## config.mk

```make
export PLATFORM = ihp-sg13g2
export DESIGN_NAME = muldiv_seq
export DESIGN_NICKNAME = d
export VERILOG_FILES = /design/src/rtl/muldiv_seq_pkg.sv /design/src/rtl/muldiv_seq_step.sv /design/src/rtl/muldiv_seq.sv
export SDC_FILE = /design/constraint.sdc
export NUM_CORES = 1
export LEC_CHECK = 0
export ABC_AREA = 1
export BUFFER_PORTS_ARGS = -buffer_cell sg13g2_buf_2
export CAP_MARGIN = 30
export CELL_PAD_IN_SITES_DETAIL_PLACEMENT = 1
export CELL_PAD_IN_SITES_GLOBAL_PLACEMENT = 1
export CORE_UTILIZATION = 43
export DETAILED_ROUTE_END_ITERATION = 7
export PLACE_DENSITY = 0.8
export SYNTH_ARGS = -nofsm -noshare
export SYNTH_HDL_FRONTEND = slang
export SYNTH_SLANG_ARGS = --single-unit
```

## constraint.sdc

```tcl
create_clock -name clock -period 4.35 [get_ports clock]
set_input_delay 0.2175 -clock clock [delete_from_list [all_inputs] [get_ports clock]]
set_output_delay 0.2175 -clock clock [all_outputs]
set_load 0.01 [all_outputs]
```

## src/rtl/muldiv_seq_pkg.sv

```systemverilog
// Shared types for the iterative HI/LO multiply/divide sequencer.
// Opcodes, FSM states and the iteration count used by muldiv_seq.
package muldiv_seq_pkg;

    typedef enum logic [2:0] {
        OP_NONE = 3'd0,
        OP_MUL  = 3'd1,
        OP_MADD = 3'd2,
        OP_DIV  = 3'd3,
        OP_MTHI = 3'd4,
        OP_MTLO = 3'd5
    } muldiv_op_t;

    typedef enum logic [1:0] {
        ST_IDLE  = 2'd0,
        ST_RUN   = 2'd1,
        ST_FIXUP = 2'd2
    } muldiv_state_t;

    localparam int MULDIV_ITERS = 32;

endpackage

```

## src/rtl/muldiv_seq_step.sv

```systemverilog
// One combinational iteration of the shared shift/add-subtract datapath.
// Multiply: shift-add over {acc, opnd}. Divide: restoring step over {rem, quotient}.
module muldiv_seq_step #(
    parameter int DATA_WIDTH = 32
) (
    input  logic                  i_div_mode,
    input  logic [DATA_WIDTH-1:0] i_acc,
    input  logic [DATA_WIDTH-1:0] i_opnd,
    input  logic [DATA_WIDTH-1:0] i_mcand,
    output logic [DATA_WIDTH-1:0] o_acc,
    output logic [DATA_WIDTH-1:0] o_opnd
);

    logic [DATA_WIDTH-1:0] w_addend;
    logic [DATA_WIDTH:0]   w_sum;
    logic [DATA_WIDTH-1:0] w_rem_lo;
    logic [DATA_WIDTH-1:0] w_diff;
    logic                  w_ge;

    // Datapath for both modes; a set shifted-out remainder MSB always means rem >= divisor.
    always_comb begin
        w_addend = i_opnd[0] ? i_mcand : {DATA_WIDTH{1'b0}};
        w_sum    = {1'b0, i_acc} + {1'b0, w_addend};
        w_rem_lo = {i_acc[DATA_WIDTH-2:0], i_opnd[DATA_WIDTH-1]};
        w_diff   = w_rem_lo - i_mcand;
        w_ge     = i_acc[DATA_WIDTH-1] | (w_rem_lo >= i_mcand);
        if (i_div_mode) begin
            o_acc  = w_ge ? w_diff : w_rem_lo;
            o_opnd = {i_opnd[DATA_WIDTH-2:0], w_ge};
        end else begin
            o_acc  = w_sum[DATA_WIDTH:1];
            o_opnd = {w_sum[0], i_opnd[DATA_WIDTH-1:1]};
        end
    end

endmodule

```

## src/rtl/muldiv_seq.sv

```systemverilog
// HI/LO owner executing MULT/MADD/DIV (signed or unsigned) one bit per cycle,
// plus single-cycle MTHI/MTLO, behind a valid/ready handshake with flush.
module muldiv_seq
    import muldiv_seq_pkg::*;
#(
    parameter int DATA_WIDTH = MULDIV_ITERS
) (
    input  logic                  clock,
    input  logic                  reset_n,
    input  logic                  req_valid,
    output logic                  req_ready,
    input  muldiv_op_t            req_op,
    input  logic                  req_u,
    input  logic [DATA_WIDTH-1:0] req_a,
    input  logic [DATA_WIDTH-1:0] req_b,
    input  logic                  flush,
    output logic                  busy,
    output logic [DATA_WIDTH-1:0] hi,
    output logic [DATA_WIDTH-1:0] lo,
    output logic                  done
);

    localparam int CW = $clog2(DATA_WIDTH);

    function automatic logic [DATA_WIDTH-1:0] abs_val(input logic [DATA_WIDTH-1:0] v,
                                                      input logic neg);
        return neg ? (-v) : v;
    endfunction

    muldiv_state_t           r_state;
    muldiv_op_t              r_op;
    logic [CW-1:0]           r_count;
    logic                    r_neg_prod;
    logic                    r_neg_quot;
    logic                    r_neg_rem;
    logic                    r_div_zero;
    logic [DATA_WIDTH-1:0]   r_orig_a;
    logic [DATA_WIDTH-1:0]   r_acc;
    logic [DATA_WIDTH-1:0]   r_opnd;
    logic [DATA_WIDTH-1:0]   r_mcand;
    logic [DATA_WIDTH-1:0]   r_hi;
    logic [DATA_WIDTH-1:0]   r_lo;
    logic                    r_done;

    logic [DATA_WIDTH-1:0]   w_next_acc;
    logic [DATA_WIDTH-1:0]   w_next_opnd;
    logic                    w_a_neg;
    logic                    w_b_neg;
    logic [2*DATA_WIDTH-1:0] w_prod;
    logic [2*DATA_WIDTH-1:0] w_commit;

    muldiv_seq_step #(.DATA_WIDTH(DATA_WIDTH)) u_step (
        .i_div_mode (r_op == OP_DIV),
        .i_acc      (r_acc),
        .i_opnd     (r_opnd),
        .i_mcand    (r_mcand),
        .o_acc      (w_next_acc),
        .o_opnd     (w_next_opnd)
    );

    // Operand sign detection at accept time; unsigned variants never negate.
    always_comb begin
        w_a_neg = ~req_u & req_a[DATA_WIDTH-1];
        w_b_neg = ~req_u & req_b[DATA_WIDTH-1];
    end

    // Sign fixup and the value committed to {HI,LO} on the FIXUP edge.
    always_comb begin
        w_prod = r_neg_prod ? (-{r_acc, r_opnd}) : {r_acc, r_opnd};
        case (r_op)
            OP_MUL:  w_commit = w_prod;
            OP_MADD: w_commit = {r_hi, r_lo} + w_prod;
            OP_DIV: begin
                if (r_div_zero) begin
                    w_commit = {r_orig_a, {DATA_WIDTH{1'b1}}};
                end else begin
                    w_commit = {abs_val(r_acc, r_neg_rem), abs_val(r_opnd, r_neg_quot)};
                end
            end
            default: w_commit = {r_hi, r_lo};
        endcase
    end

    // Sequencer FSM, iteration registers and committed HI/LO.
    always_ff @(posedge clock or negedge reset_n) begin
        if (!reset_n) begin
            r_state    <= ST_IDLE;
            r_op       <= OP_NONE;
            r_count    <= {CW{1'b0}};
            r_neg_prod <= 1'b0;
            r_neg_quot <= 1'b0;
            r_neg_rem  <= 1'b0;
            r_div_zero <= 1'b0;
            r_orig_a   <= {DATA_WIDTH{1'b0}};
            r_acc      <= {DATA_WIDTH{1'b0}};
            r_opnd     <= {DATA_WIDTH{1'b0}};
            r_mcand    <= {DATA_WIDTH{1'b0}};
            r_hi       <= {DATA_WIDTH{1'b0}};
            r_lo       <= {DATA_WIDTH{1'b0}};
            r_done     <= 1'b0;
        end else begin
            r_done <= 1'b0;
            case (r_state)
                ST_IDLE: begin
                    if (req_valid && !flush) begin
                        case (req_op)
                            OP_MTHI: r_hi <= req_a;
                            OP_MTLO: r_lo <= req_a;
                            OP_MUL, OP_MADD, OP_DIV: begin
                                r_state    <= ST_RUN;
                                r_op       <= req_op;
                                r_count    <= CW'(DATA_WIDTH - 1);
                                r_neg_prod <= w_a_neg ^ w_b_neg;
                                r_neg_quot <= w_a_neg ^ w_b_neg;
                                r_neg_rem  <= w_a_neg;
                                r_div_zero <= (req_b == {DATA_WIDTH{1'b0}});
                                r_orig_a   <= req_a;
                                r_acc      <= {DATA_WIDTH{1'b0}};
                                r_opnd     <= abs_val(req_a, w_a_neg);
                                r_mcand    <= abs_val(req_b, w_b_neg);
                            end
                            default: r_state <= ST_IDLE;
                        endcase
                    end
                end
                ST_RUN: begin
                    if (flush) begin
                        r_state <= ST_IDLE;
                    end else begin
                        r_acc   <= w_next_acc;
                        r_opnd  <= w_next_opnd;
                        r_count <= r_count - {{(CW-1){1'b0}}, 1'b1};
                        if (r_count == {CW{1'b0}}) begin
                            r_state <= ST_FIXUP;
                        end
                    end
                end
                ST_FIXUP: begin
                    r_state <= ST_IDLE;
                    if (!flush) begin
                        {r_hi, r_lo} <= w_commit;
                        r_done       <= 1'b1;
                    end
                end
                default: r_state <= ST_IDLE;
            endcase
        end
    end

    assign req_ready = (r_state == ST_IDLE);
    assign busy      = (r_state != ST_IDLE);
    assign hi        = r_hi;
    assign lo        = r_lo;
    assign done      = r_done;

endmodule
```

# [Word level (Yosys, flattened, before mapping)]
# Index checks and enable logic that the tools add are counted.
[word_totals] word_cells=100 mem_bits_rw=0 inputBits=72 memories=0 out_inout_bits=67 regBits=206 latch_bits=0 romBits=0
[op_classes] n_div=0 reduce_logical=15 n_bitwise=5 order_cmp=1 multipliers=0 shifts=0 add_sub_neg=9 n_mux=38 n_eq_ne=19
[ops] cell="32-bit two-way mux" n=20
[ops] cell="32-bit case mux with 2 select lines" n=4
[ops] cell="64-bit case mux with 3 select lines" n=1
[ops] cell="64-bit two-way mux" n=2
[ops] cell="32-bit negation" n=4
[ops] cell="64-bit adder" n=1
[ops] cell="64-bit negation" n=1
[ops] cell="32-bit by 32-bit adder with 33-bit output" n=1
[ops] cell="32-bit >= comparator" n=1
[ops] cell="32-bit zero test" n=1
[ops] cell="32-bit subtractor" n=1
[ops] cell="5-bit two-way mux" n=3
[ops] cell="3-bit by 2-bit == test with 1-bit output, second input constant" n=4
[ops] cell="5-bit case mux with 2 select lines" n=1
[ops] cell="5-bit AND reduction" n=2
[ops] cell="2-bit by 1-bit != test with 1-bit output, second input constant" n=4
[ops] cell="2-bit case mux with 2 select lines" n=2
[ops] cell="3-bit by 1-bit == test with 1-bit output, second input constant" n=2
[ops] cell="3-bit == test, second input constant" n=2
[ops] cell="2-bit two-way mux" n=3
[ops] cell="2-bit != test, second input constant" n=3
[ops] cell="3-bit AND reduction" n=2
[ops] cell="2-bit nonzero test" n=3
[ops] cell="5-bit zero test" n=1
[ops] cell="other kinds (16)" n=18

# [Depth between registers and ports, before layout]
# Gate-level depths: netlist (run 1).
[depth] ltp_word=6 ltp_mapped=60

# [Cells and area by module]
# A second synthesis (run 1) with hierarchy kept.
[unflattened] hier_cells=3241 hier_area_um2=36098.2
[by_module_without_submodules] module="muldiv_seq" n_inst=1 area_per_inst_um2=29154.5 seq_area_each_um2=10091.7 cells_each=2441
[by_module_without_submodules] module="muldiv_seq_step" n_inst=1 area_per_inst_um2=6943.7 seq_area_each_um2=0.0 cells_each=800

# [Worst setup path after synthesis (run 1)]
# OpenSTA, ideal clock, no wires.
[synth_path] kind="flip-flop to flip-flop" startpoint="reg r_opnd[0]" endpoint="reg r_hi[30] (netlist: hi[30])" synth_period_minus_slack_ps=4030 setup_ps=121 path_buffers=3 arrival_ps=3909 required_time_ps=4229 path_slack_ps=320 stages_incl_launch_ff=51 path_cell_list="dfrbpq_1 > buf_8 > nor2_2 > nand4_1 > nor2_2 > nand3_1 > nand2b_2 > nor2_2 > nand4_1 > nor2_2 > nand2_2 > nor3_2 > nand4_1 > nor2_2 > nand3_1 > nand3b_1 > buf_4 > nor3_2 > [... 15 more ...] > nand2_2 > nand2_2 > nand2_2 > nand2_2 > nand2_2 > nand2_2 > nand2_2 > nand2_2 > nand2_2 > nand2_2 > nand2_2 > nand2_2 > nand2_2 > nand3_1 > nand3_1 > nand2_1 > nand2_2 > a21oi_2"
[synth_between] elab_chain_cells=6
[synth_rtl] element="from (decl)" line="muldiv_seq.sv:39" source="logic [DATA_WIDTH-1:0] r_opnd;"
[synth_rtl] element="from (signal assigned)" line="muldiv_seq.sv:96" source="r_opnd <= {DATA_WIDTH{1'b0}};"
[synth_rtl] element="from (signal assigned)" line="muldiv_seq.sv:119" source="r_opnd <= abs_val(req_a, w_a_neg);"
[synth_rtl] element="from (signal assigned)" line="muldiv_seq.sv:131" source="r_opnd <= w_next_opnd;"
[synth_rtl] element="64-bit negation" line="muldiv_seq.sv:69" source="w_prod = r_neg_prod ? (-{r_acc, r_opnd}) : {r_acc, r_opnd};"
[synth_rtl] element="64-bit two-way mux (*)" line="muldiv_seq.sv:69"
[synth_rtl] element="64-bit adder" line="muldiv_seq.sv:72" source="OP_MADD: w_commit = {r_hi, r_lo} + w_prod;"
[synth_rtl] element="64-bit case mux with 3 select lines (*)" line="muldiv_seq.sv:70" source="case (r_op)"
[synth_rtl] element="32-bit two-way mux (*)" line="muldiv_seq.sv:140" source="if (!flush) begin"
[synth_rtl] element="32-bit case mux with 2 select lines (*)" line="muldiv_seq.sv:103" source="case (r_state)"
[synth_rtl] element="to (signal assigned)" line="muldiv_seq.sv:98" source="r_hi <= {DATA_WIDTH{1'b0}};"
[synth_rtl] element="to (signal assigned)" line="muldiv_seq.sv:107" source="OP_MTHI: r_hi <= req_a;"
[synth_rtl] element="to (signal assigned)" line="muldiv_seq.sv:141" source="{r_hi, r_lo} <= w_commit;"
[synth_rtl] element="to (decl)" line="muldiv_seq.sv:41" source="logic [DATA_WIDTH-1:0] r_hi;"
# Every way passes the cells marked *; elsewhere a longest branch is shown, timed or not. The select of a mux whose other input is x is not followed.
# A chain may end at the register's enable or synchronous reset.

# [Final worst setup path (run 1)]
# Ends and elaborated chain as after synthesis.

==> run_results.csv, run 1 <==
group,metric,value,unit
status,status,"finished, violations left",
status,violations,"setup timing",
worst_setup_path,ff2ff_path_depth,53,
clocking,htree_num_levels,2,
finish,diodes,0,
route,ant_nets,0,
clocking,root_buffer,"buf_16",
clocking,clkLatencyLatePin,0.27,ns
sta,slew_viol_final,0,
logic_synthesis,synth_top_cell_by_area,"dfrbpq_1",
floorplan,io_pins,139,
logic_synthesis,synth.most_common_cell,"nand2_1",
route,drt-vias-per-instance,6.37,
logic_synthesis,yosys-top-cells-count,"nand2_1 (487), inv_1 (384), a21oi_1 (337)",
power,power_leakage,2.31,µW
floorplan,initial_core_util,43.5,%
logic_synthesis,yosys_warnings,1,
global_route,antenna_found_initial,0,
finish,stdcell_count,3602,
worst_setup_path,arrival,4.81,ns
logic_synthesis,synth_top_area_share,28.6,%
route,drc,0,
logic_synthesis,seq_area_frac_synth,28.6,%
logic_synthesis,synth_nets,3232,
floorplan,num_rows,75,
logic_synthesis,syn_area,35300,µm²
sta,finClkSkew,0.0102,ns
finish,design_area,40400,µm²
global_route,overflow,0,
run,maxCapViolations,0,
global_route,use_metal4,1.06,%
clocking,clock_path_buffers,3,
worst_setup_path,critical-path-max-stage-delay,0.19,ns
route,first_pass_iters,5,
clocking,cts_hold_buf,0,
sta,final.setup.worst_slack,-0.318,ns
sta,finalCritPeriodShare,107,%
worst_setup_path,worst_path_most_repeated_cell,"nand2_2",
sta,tightest_slew,0.520,ns
global_route,grt_pass1_vias,23200,
worst_setup_path,start_kind,"register",
power,ir_drop,11000,µV
clocking,cts_tree,"built",
placed_design,place_congestion,0.532,
sta,period_minus_slack,4.67,ns
clocking,cts_made_buffers,31,
floorplan,die-area,103000,µm²
sta,finalHoldViolCount,0,
global_route,grt_usage,13.0,%
worst_setup_path,crit_fanout,6,
placed_design,post-place-cells,3442,
floorplan,taps,0,
min_path,min_path_cells,2,
worst_setup_path,critical_path_class,"register to register",
route,finalWirelength,105,mm
global_route,grt_start_max_net_pins,9,
logic_synthesis,syn_avg_cell_area,11.2,µm²
route,drt_iter0_markers,1296,
worst_setup_path,end_kind,"register",
logic_synthesis,synth_area_leaders,"dfrbpq_1 (29%), nand2_1 (10%), a21oi_1 (8.7%)",
global_route,grt_busiest_layer,"Metal2",
finish,drive_above_1_share,10.6,%
logic_synthesis,ys.flop_type,"dfrbpq_1",
worst_setup_path,critPathSlowestCell,"nand3b_1",
finish,nNetsFinal,3673,
global_route,metal3_usage,19.5,%
min_path,hp-class,"input pin to register",
clocking,clock-sinks,206,
logic_synthesis,ys_ff_latch,206,
global_route,grt_first_pass_wirelength,161,mm
placed_design,place_area,37600,µm²
worst_setup_path,rrSetupSlack,-0.32,ns
worst_setup_path,required,4.49,ns
power,powerDensity,299,nW/µm²
placed_design,dp_hpwl,83.6,mm
placed_design,portBuffers,138,
sta,drv_fanout,0,
finish,syn_to_final_growth,14.6,%
logic_synthesis,ys_types,34,
floorplan,fp.dieH,321,µm
floorplan,die_w,321,µm
sta,clock.fmax,0.214,GHz
route,wl_per_cell,29.2,µm
floorplan,core,81100,µm²
clocking,path_clk_slew,0.03,ns
route,vias,22900,
logic_synthesis,synthCells,3160,
sta,rsz0062_at_grt,"true",
sta,slew_headroom,79.2,%
sta,setup_viol,15,
global_route,grtUsagemetal2,33.0,%
## per-stage QoR
| stage | power [µW] | worst slack (ns) | setup TNS [ns] | hold slack, ns | util, % |
|---|---|---|---|---|---|
| after floorplan | 7720 | 0.320 | 0 | 0.266 | - |
| after global placement | 9290 | -0.138 | -0.598 | 0.281 | 46.3 |
| after detailed placement | 9630 | -0.341 | -2.76 | 0.284 | 46.3 |
| after CTS | 11700 | -0.105 | -0.847 | 0.0806 | 49.5 |
| after global routing | 12900 | -0.686 | -10.96 | 0.0847 | 49.9 |
| final | 12100 | -0.318 | -2.97 | 0.123 | 49.9 |
## layout make-up
class	count	area, µm²
fillers	6387	40700
multi-input cells	2337	21600
flip-flops and latches	206	10100
repair buffers	635	5090
inverters	390	2160
clock buffers	33	1500
clock inverters	1	7.26
## what timing repair did
item | 4_1_cts | 5_1_grt
pin swaps | 42 | 61
cloned | 0 | 0
resized for setup | 31 | 82
setup buffers | 134 | 48
endpoints found under the setup margin | 17 | 60
## cell families after synthesis
family,share of synthesized area (%)
buffers and inverters,11.0
DFF,28.6
AOI/OAI and AO/OA,21.3
xor gates and xnor gates,6.83
muxes,0.154
and+or+nand+nor,32.1
## layer usage
metal / share of wire [%] / routed length (µm)
Metal2: 53 / 55300
Metal3: 41 / 43600
Metal4: 6.0 / 6360
Metal5: 0.017 / 18
## worst max-delay path, delay by kind of cell, from the launching register on
| kind | cells | cell delay, ns |
|---|---|---|
| DFF | 1 | 0.18 |
| buffers and inverters | 7 | 0.69 |
| and+or+nand+nor | 44 | 3.43 |
| AOI/OAI and AO/OA | 1 | 0.06 |
| xor gates and xnor gates | 1 | 0.17 |
## path summary, 6_finish.rpt
| check | from | endpoint |
|---|---|---|
| min | flush | done |
| min in group asynchronous | reset_n | r_mcand[2] |
| max | r_opnd[0] | hi[30] |
| max in group asynchronous | reset_n | lo[25] |
| min reg2reg | r_acc[31] | r_acc[31] |
| max reg2reg | r_opnd[0] | hi[30] |
## report_power, final
| part | switching (µW) | internal, µW |
|---|---|---|
| clock network | 641 | 1110 |
| logic | 4090 | 2550 |
| registers | 417 | 3290 |
## cell usage in the layout, fill, tap and decap left out
master / n
nand2_1: 462
buf_1: 448
inv_1: 377
a21oi_1: 320
nor2_1: 305
o21ai_1: 301
nand3_1: 256
dfrbpq_1: 204
buf_2: 176
xnor2_1: 129
a22oi_1: 113
nand2b_1: 84
nand2_2: 84
nor3_1: 58
xor2_1: 37
buf_16: 33
nor2b_1: 31
a21o_1: 28
nor2_2: 23
a21oi_2: 21
nand3b_1: 17
and2_1: 16
inv_2: 12
nand4_1: 9
and3_1: 9
buf_8: 9
nor2b_2: 8
nor3_2: 6
a221oi_1: 6
or2_1: 4
nor4_1: 4
nand2b_2: 3
mux2_1: 3
buf_4: 2
dfrbpq_2: 2
inv_4: 1
inv_8: 1
## sequential cells by signal, indices dropped and copies added (netlist names)
name	flops
lo	32
r_state	2
r_neg_quot	1
hi	32
r_op	3
r_count	5
r_mcand	32
r_opnd	32
r_neg_rem	1
r_acc	32
done	1
r_orig_a	32
r_div_zero	1
No activity file was read; power rests on OpenSTA's default activity.
==> run 2: changes to the inputs <==
- CORE_MARGIN: unset -> 20
==> run 2 against run 1 <==
The run still ends with setup timing unresolved. Non-clock buffer count up 133. Design area up 2.9%. Cell count up 3.7%. Clock power about the same. Global-route usage down 0.13 points. Clock skew about the same. Sequential share of layout area down 0.71 points. Flip-flop and latch count unchanged. Via count up 8.8%. Power up 6.3%. Setup slack worse by 0.51 ns. Critical endpoint is now r_acc[6]. Highest routed layer unchanged.
==> run_results.csv, run 2 (same netlist as run 1, synthesis figures left out) <==
group,metric,value,unit
placed_design,portBuffers,138,
worst_setup_path,arrival,5.31,ns
sta,finClkSkew,0.0100,ns
placed_design,post-place-cells,3410,
sta,finalCritPeriodShare,119,%
global_route,grt_start_max_net_pins,9,
sta,setup_viol,45,
finish,diodes,0,
global_route,grt_first_pass_wirelength,165,mm
sta,period_minus_slack,5.18,ns
route,vias,25000,
global_route,overflow,0,
route,drt-vias-per-instance,6.68,
route,wl_per_cell,31.9,µm
route,metal2_length,59.3,mm
clocking,cts_made_buffers,31,
clocking,clock_path_buffers,3,
route,first_pass_iters,5,
finish,nNetsFinal,3806,
clocking,root_buffer,"buf_16",
floorplan,initial_core_util,43.5,%
finish,final_util,51.3,%
worst_setup_path,worst_path_most_repeated_cell,"buf_1",
worst_setup_path,critical-path-max-stage-delay,0.24,ns
route,drc,0,
sta,drv_fanout,0,
worst_setup_path,critPathSlowestCell,"o21ai_1",
clocking,clkLatencyLatePin,0.27,ns
global_route,grt_pass1_vias,23600,
finish,layout_common_cells,"buf_1 (566), nand2_1 (445), inv_1 (373), a21oi_1 (321)",
power,ir_drop,8580,µV
placed_design,place_congestion,0.517,
clocking,cts_tree,"built",
worst_setup_path,crit_fanout,4,
finish,drive_above_1_share,11.3,%
floorplan,core,81100,µm²
finish,stdcell_count,3735,
finish,layout_commonest_cell,"buf_1",
floorplan,num_rows,75,
finish,syn_to_final_growth,18.0,%
sta,tightest_slew,0.550,ns
min_path,hp-class,"input pin to register",
clocking,htree_num_levels,2,
finish,fill_cells,6401,
route,ant_nets,0,
sta,clock.fmax,0.193,GHz
placed_design,place_ws,-0.375,ns
worst_setup_path,critical_path_class,"register to register",
sta,slew_viol_final,0,
route,wl_metal3,46.8,mm
sta,whs,0.109,ns
status,status,"finished, violations left",
sta,slew_headroom,78.1,%
floorplan,die-area,107000,µm²
floorplan,die_w,326,µm
power,powerDensity,309,nW/µm²
status,violations,"setup timing",
global_route,grt_usage,12.9,%
worst_setup_path,start_kind,"register",
run,maxCapViolations,0,
worst_setup_path,end_kind,"register",
floorplan,io_pins,139,
worst_setup_path,required,4.48,ns
route,drt_iter0_markers,1793,
placed_design,dp_hpwl,83.9,mm
sta,finalHoldViolCount,0,
sta,final.setup.worst_slack,-0.827,ns
clocking,path_clk_slew,0.03,ns
power,power_leakage,2.21,µW
sta,rsz0062_at_grt,"true",
clocking,clock-sinks,206,
route,finalWirelength,119,mm
global_route,antenna_found_initial,0,
floorplan,fp.dieH,326,µm
floorplan,taps,0,
route,metal4RoutedLength,12.7,mm
==> run 2: cell types whose count changed in the layout (fill, tap and decap cells not counted), moves of 2 or more <==
cell	previous run	this run
buf_1	448	566
buf_2	176	184
buf_4	2	4
buf_8	9	13
inv_1	377	373
inv_2	12	15
nand2_1	462	445
nand2_2	84	101
nor2_1	305	301
nor2_2	23	27
==> run 2: where the power goes <==
| part | total (µW) | internal, µW | switching (µW) |
|---|---|---|---|
| registers | 3720 | 3290 | 423 |
| logic | 7380 | 2830 | 4540 |
| clock network | 1760 | 1110 | 657 |
| total | 12900 | 7230 | 5620 |
==> run 2: worst paths after layout <==
| path | cells after the start | slack, ns | start | endpoint |
|---|---|---|---|---|
| worst max-delay path | 52 | -0.83 | r_acc[0] | r_acc[6] |
| worst min-delay path | 2 | 0.11 | flush | done |
| worst max register to register | 52 | -0.83 | r_acc[0] | r_acc[6] |
| worst min register to register | 2 | 0.29 | r_orig_a[10] | r_orig_a[10] |
| max in group asynchronous | 5 | 2.88 | reset_n | r_opnd[10] |
| min in group asynchronous | 1 | 0.20 | reset_n | r_mcand[5] |
==> run 2: final cells by class <==
type	instances	area [µm²]	share of cell area, %
clock buffer	33	1500	3.60
clock inverter	1	7.26	0.0174
inverter	390	2170	5.22
multi-input combinational	2337	21700	52.1
sequential	206	10100	24.3
timing repair buffer	768	6190	14.9
==> run 2: per-layer routing <==
layer   vias up  share of wire (%)  track usage, %
Metal5        -               0.30               0
Metal4       52                 11            1.16
Metal1    11600                  -               -
Metal3     1464                 39            19.1
Metal2    11800                 50            33.0
==> run 2: worst max-delay path, delay by kind of cell, from the launching register on <==
family,cells,cell delay [ns]
DFF,1,0.20
buffers and inverters,41,3.48
AOI/OAI and AO/OA,6,0.87
xor gates and xnor gates,2,0.28
and+or+nand+nor,3,0.22
==> run 2: stage by stage <==
stage / cell area, µm² / power, µW / setup TNS (ns)
2_1_floorplan: 35300 / 7720 / 0
3_3_place_gp: 37300 / 9210 / -0.445
3_5_place_dp: 37300 / 9520 / -2.79
4_1_cts: 39900 / 11700 / -2.22
5_1_grt: 41600 / 13600 / -27.49
6_report: 41600 / 12900 / -8.74
==> run 2: timing repair <==
item	CTS	global route
setup buffers	142	266
endpoints found under the hold margin	0	0
gates resized for setup	26	137
endpoints found under the setup margin	18	62
hold buffers	0	0
pin swaps	35	99
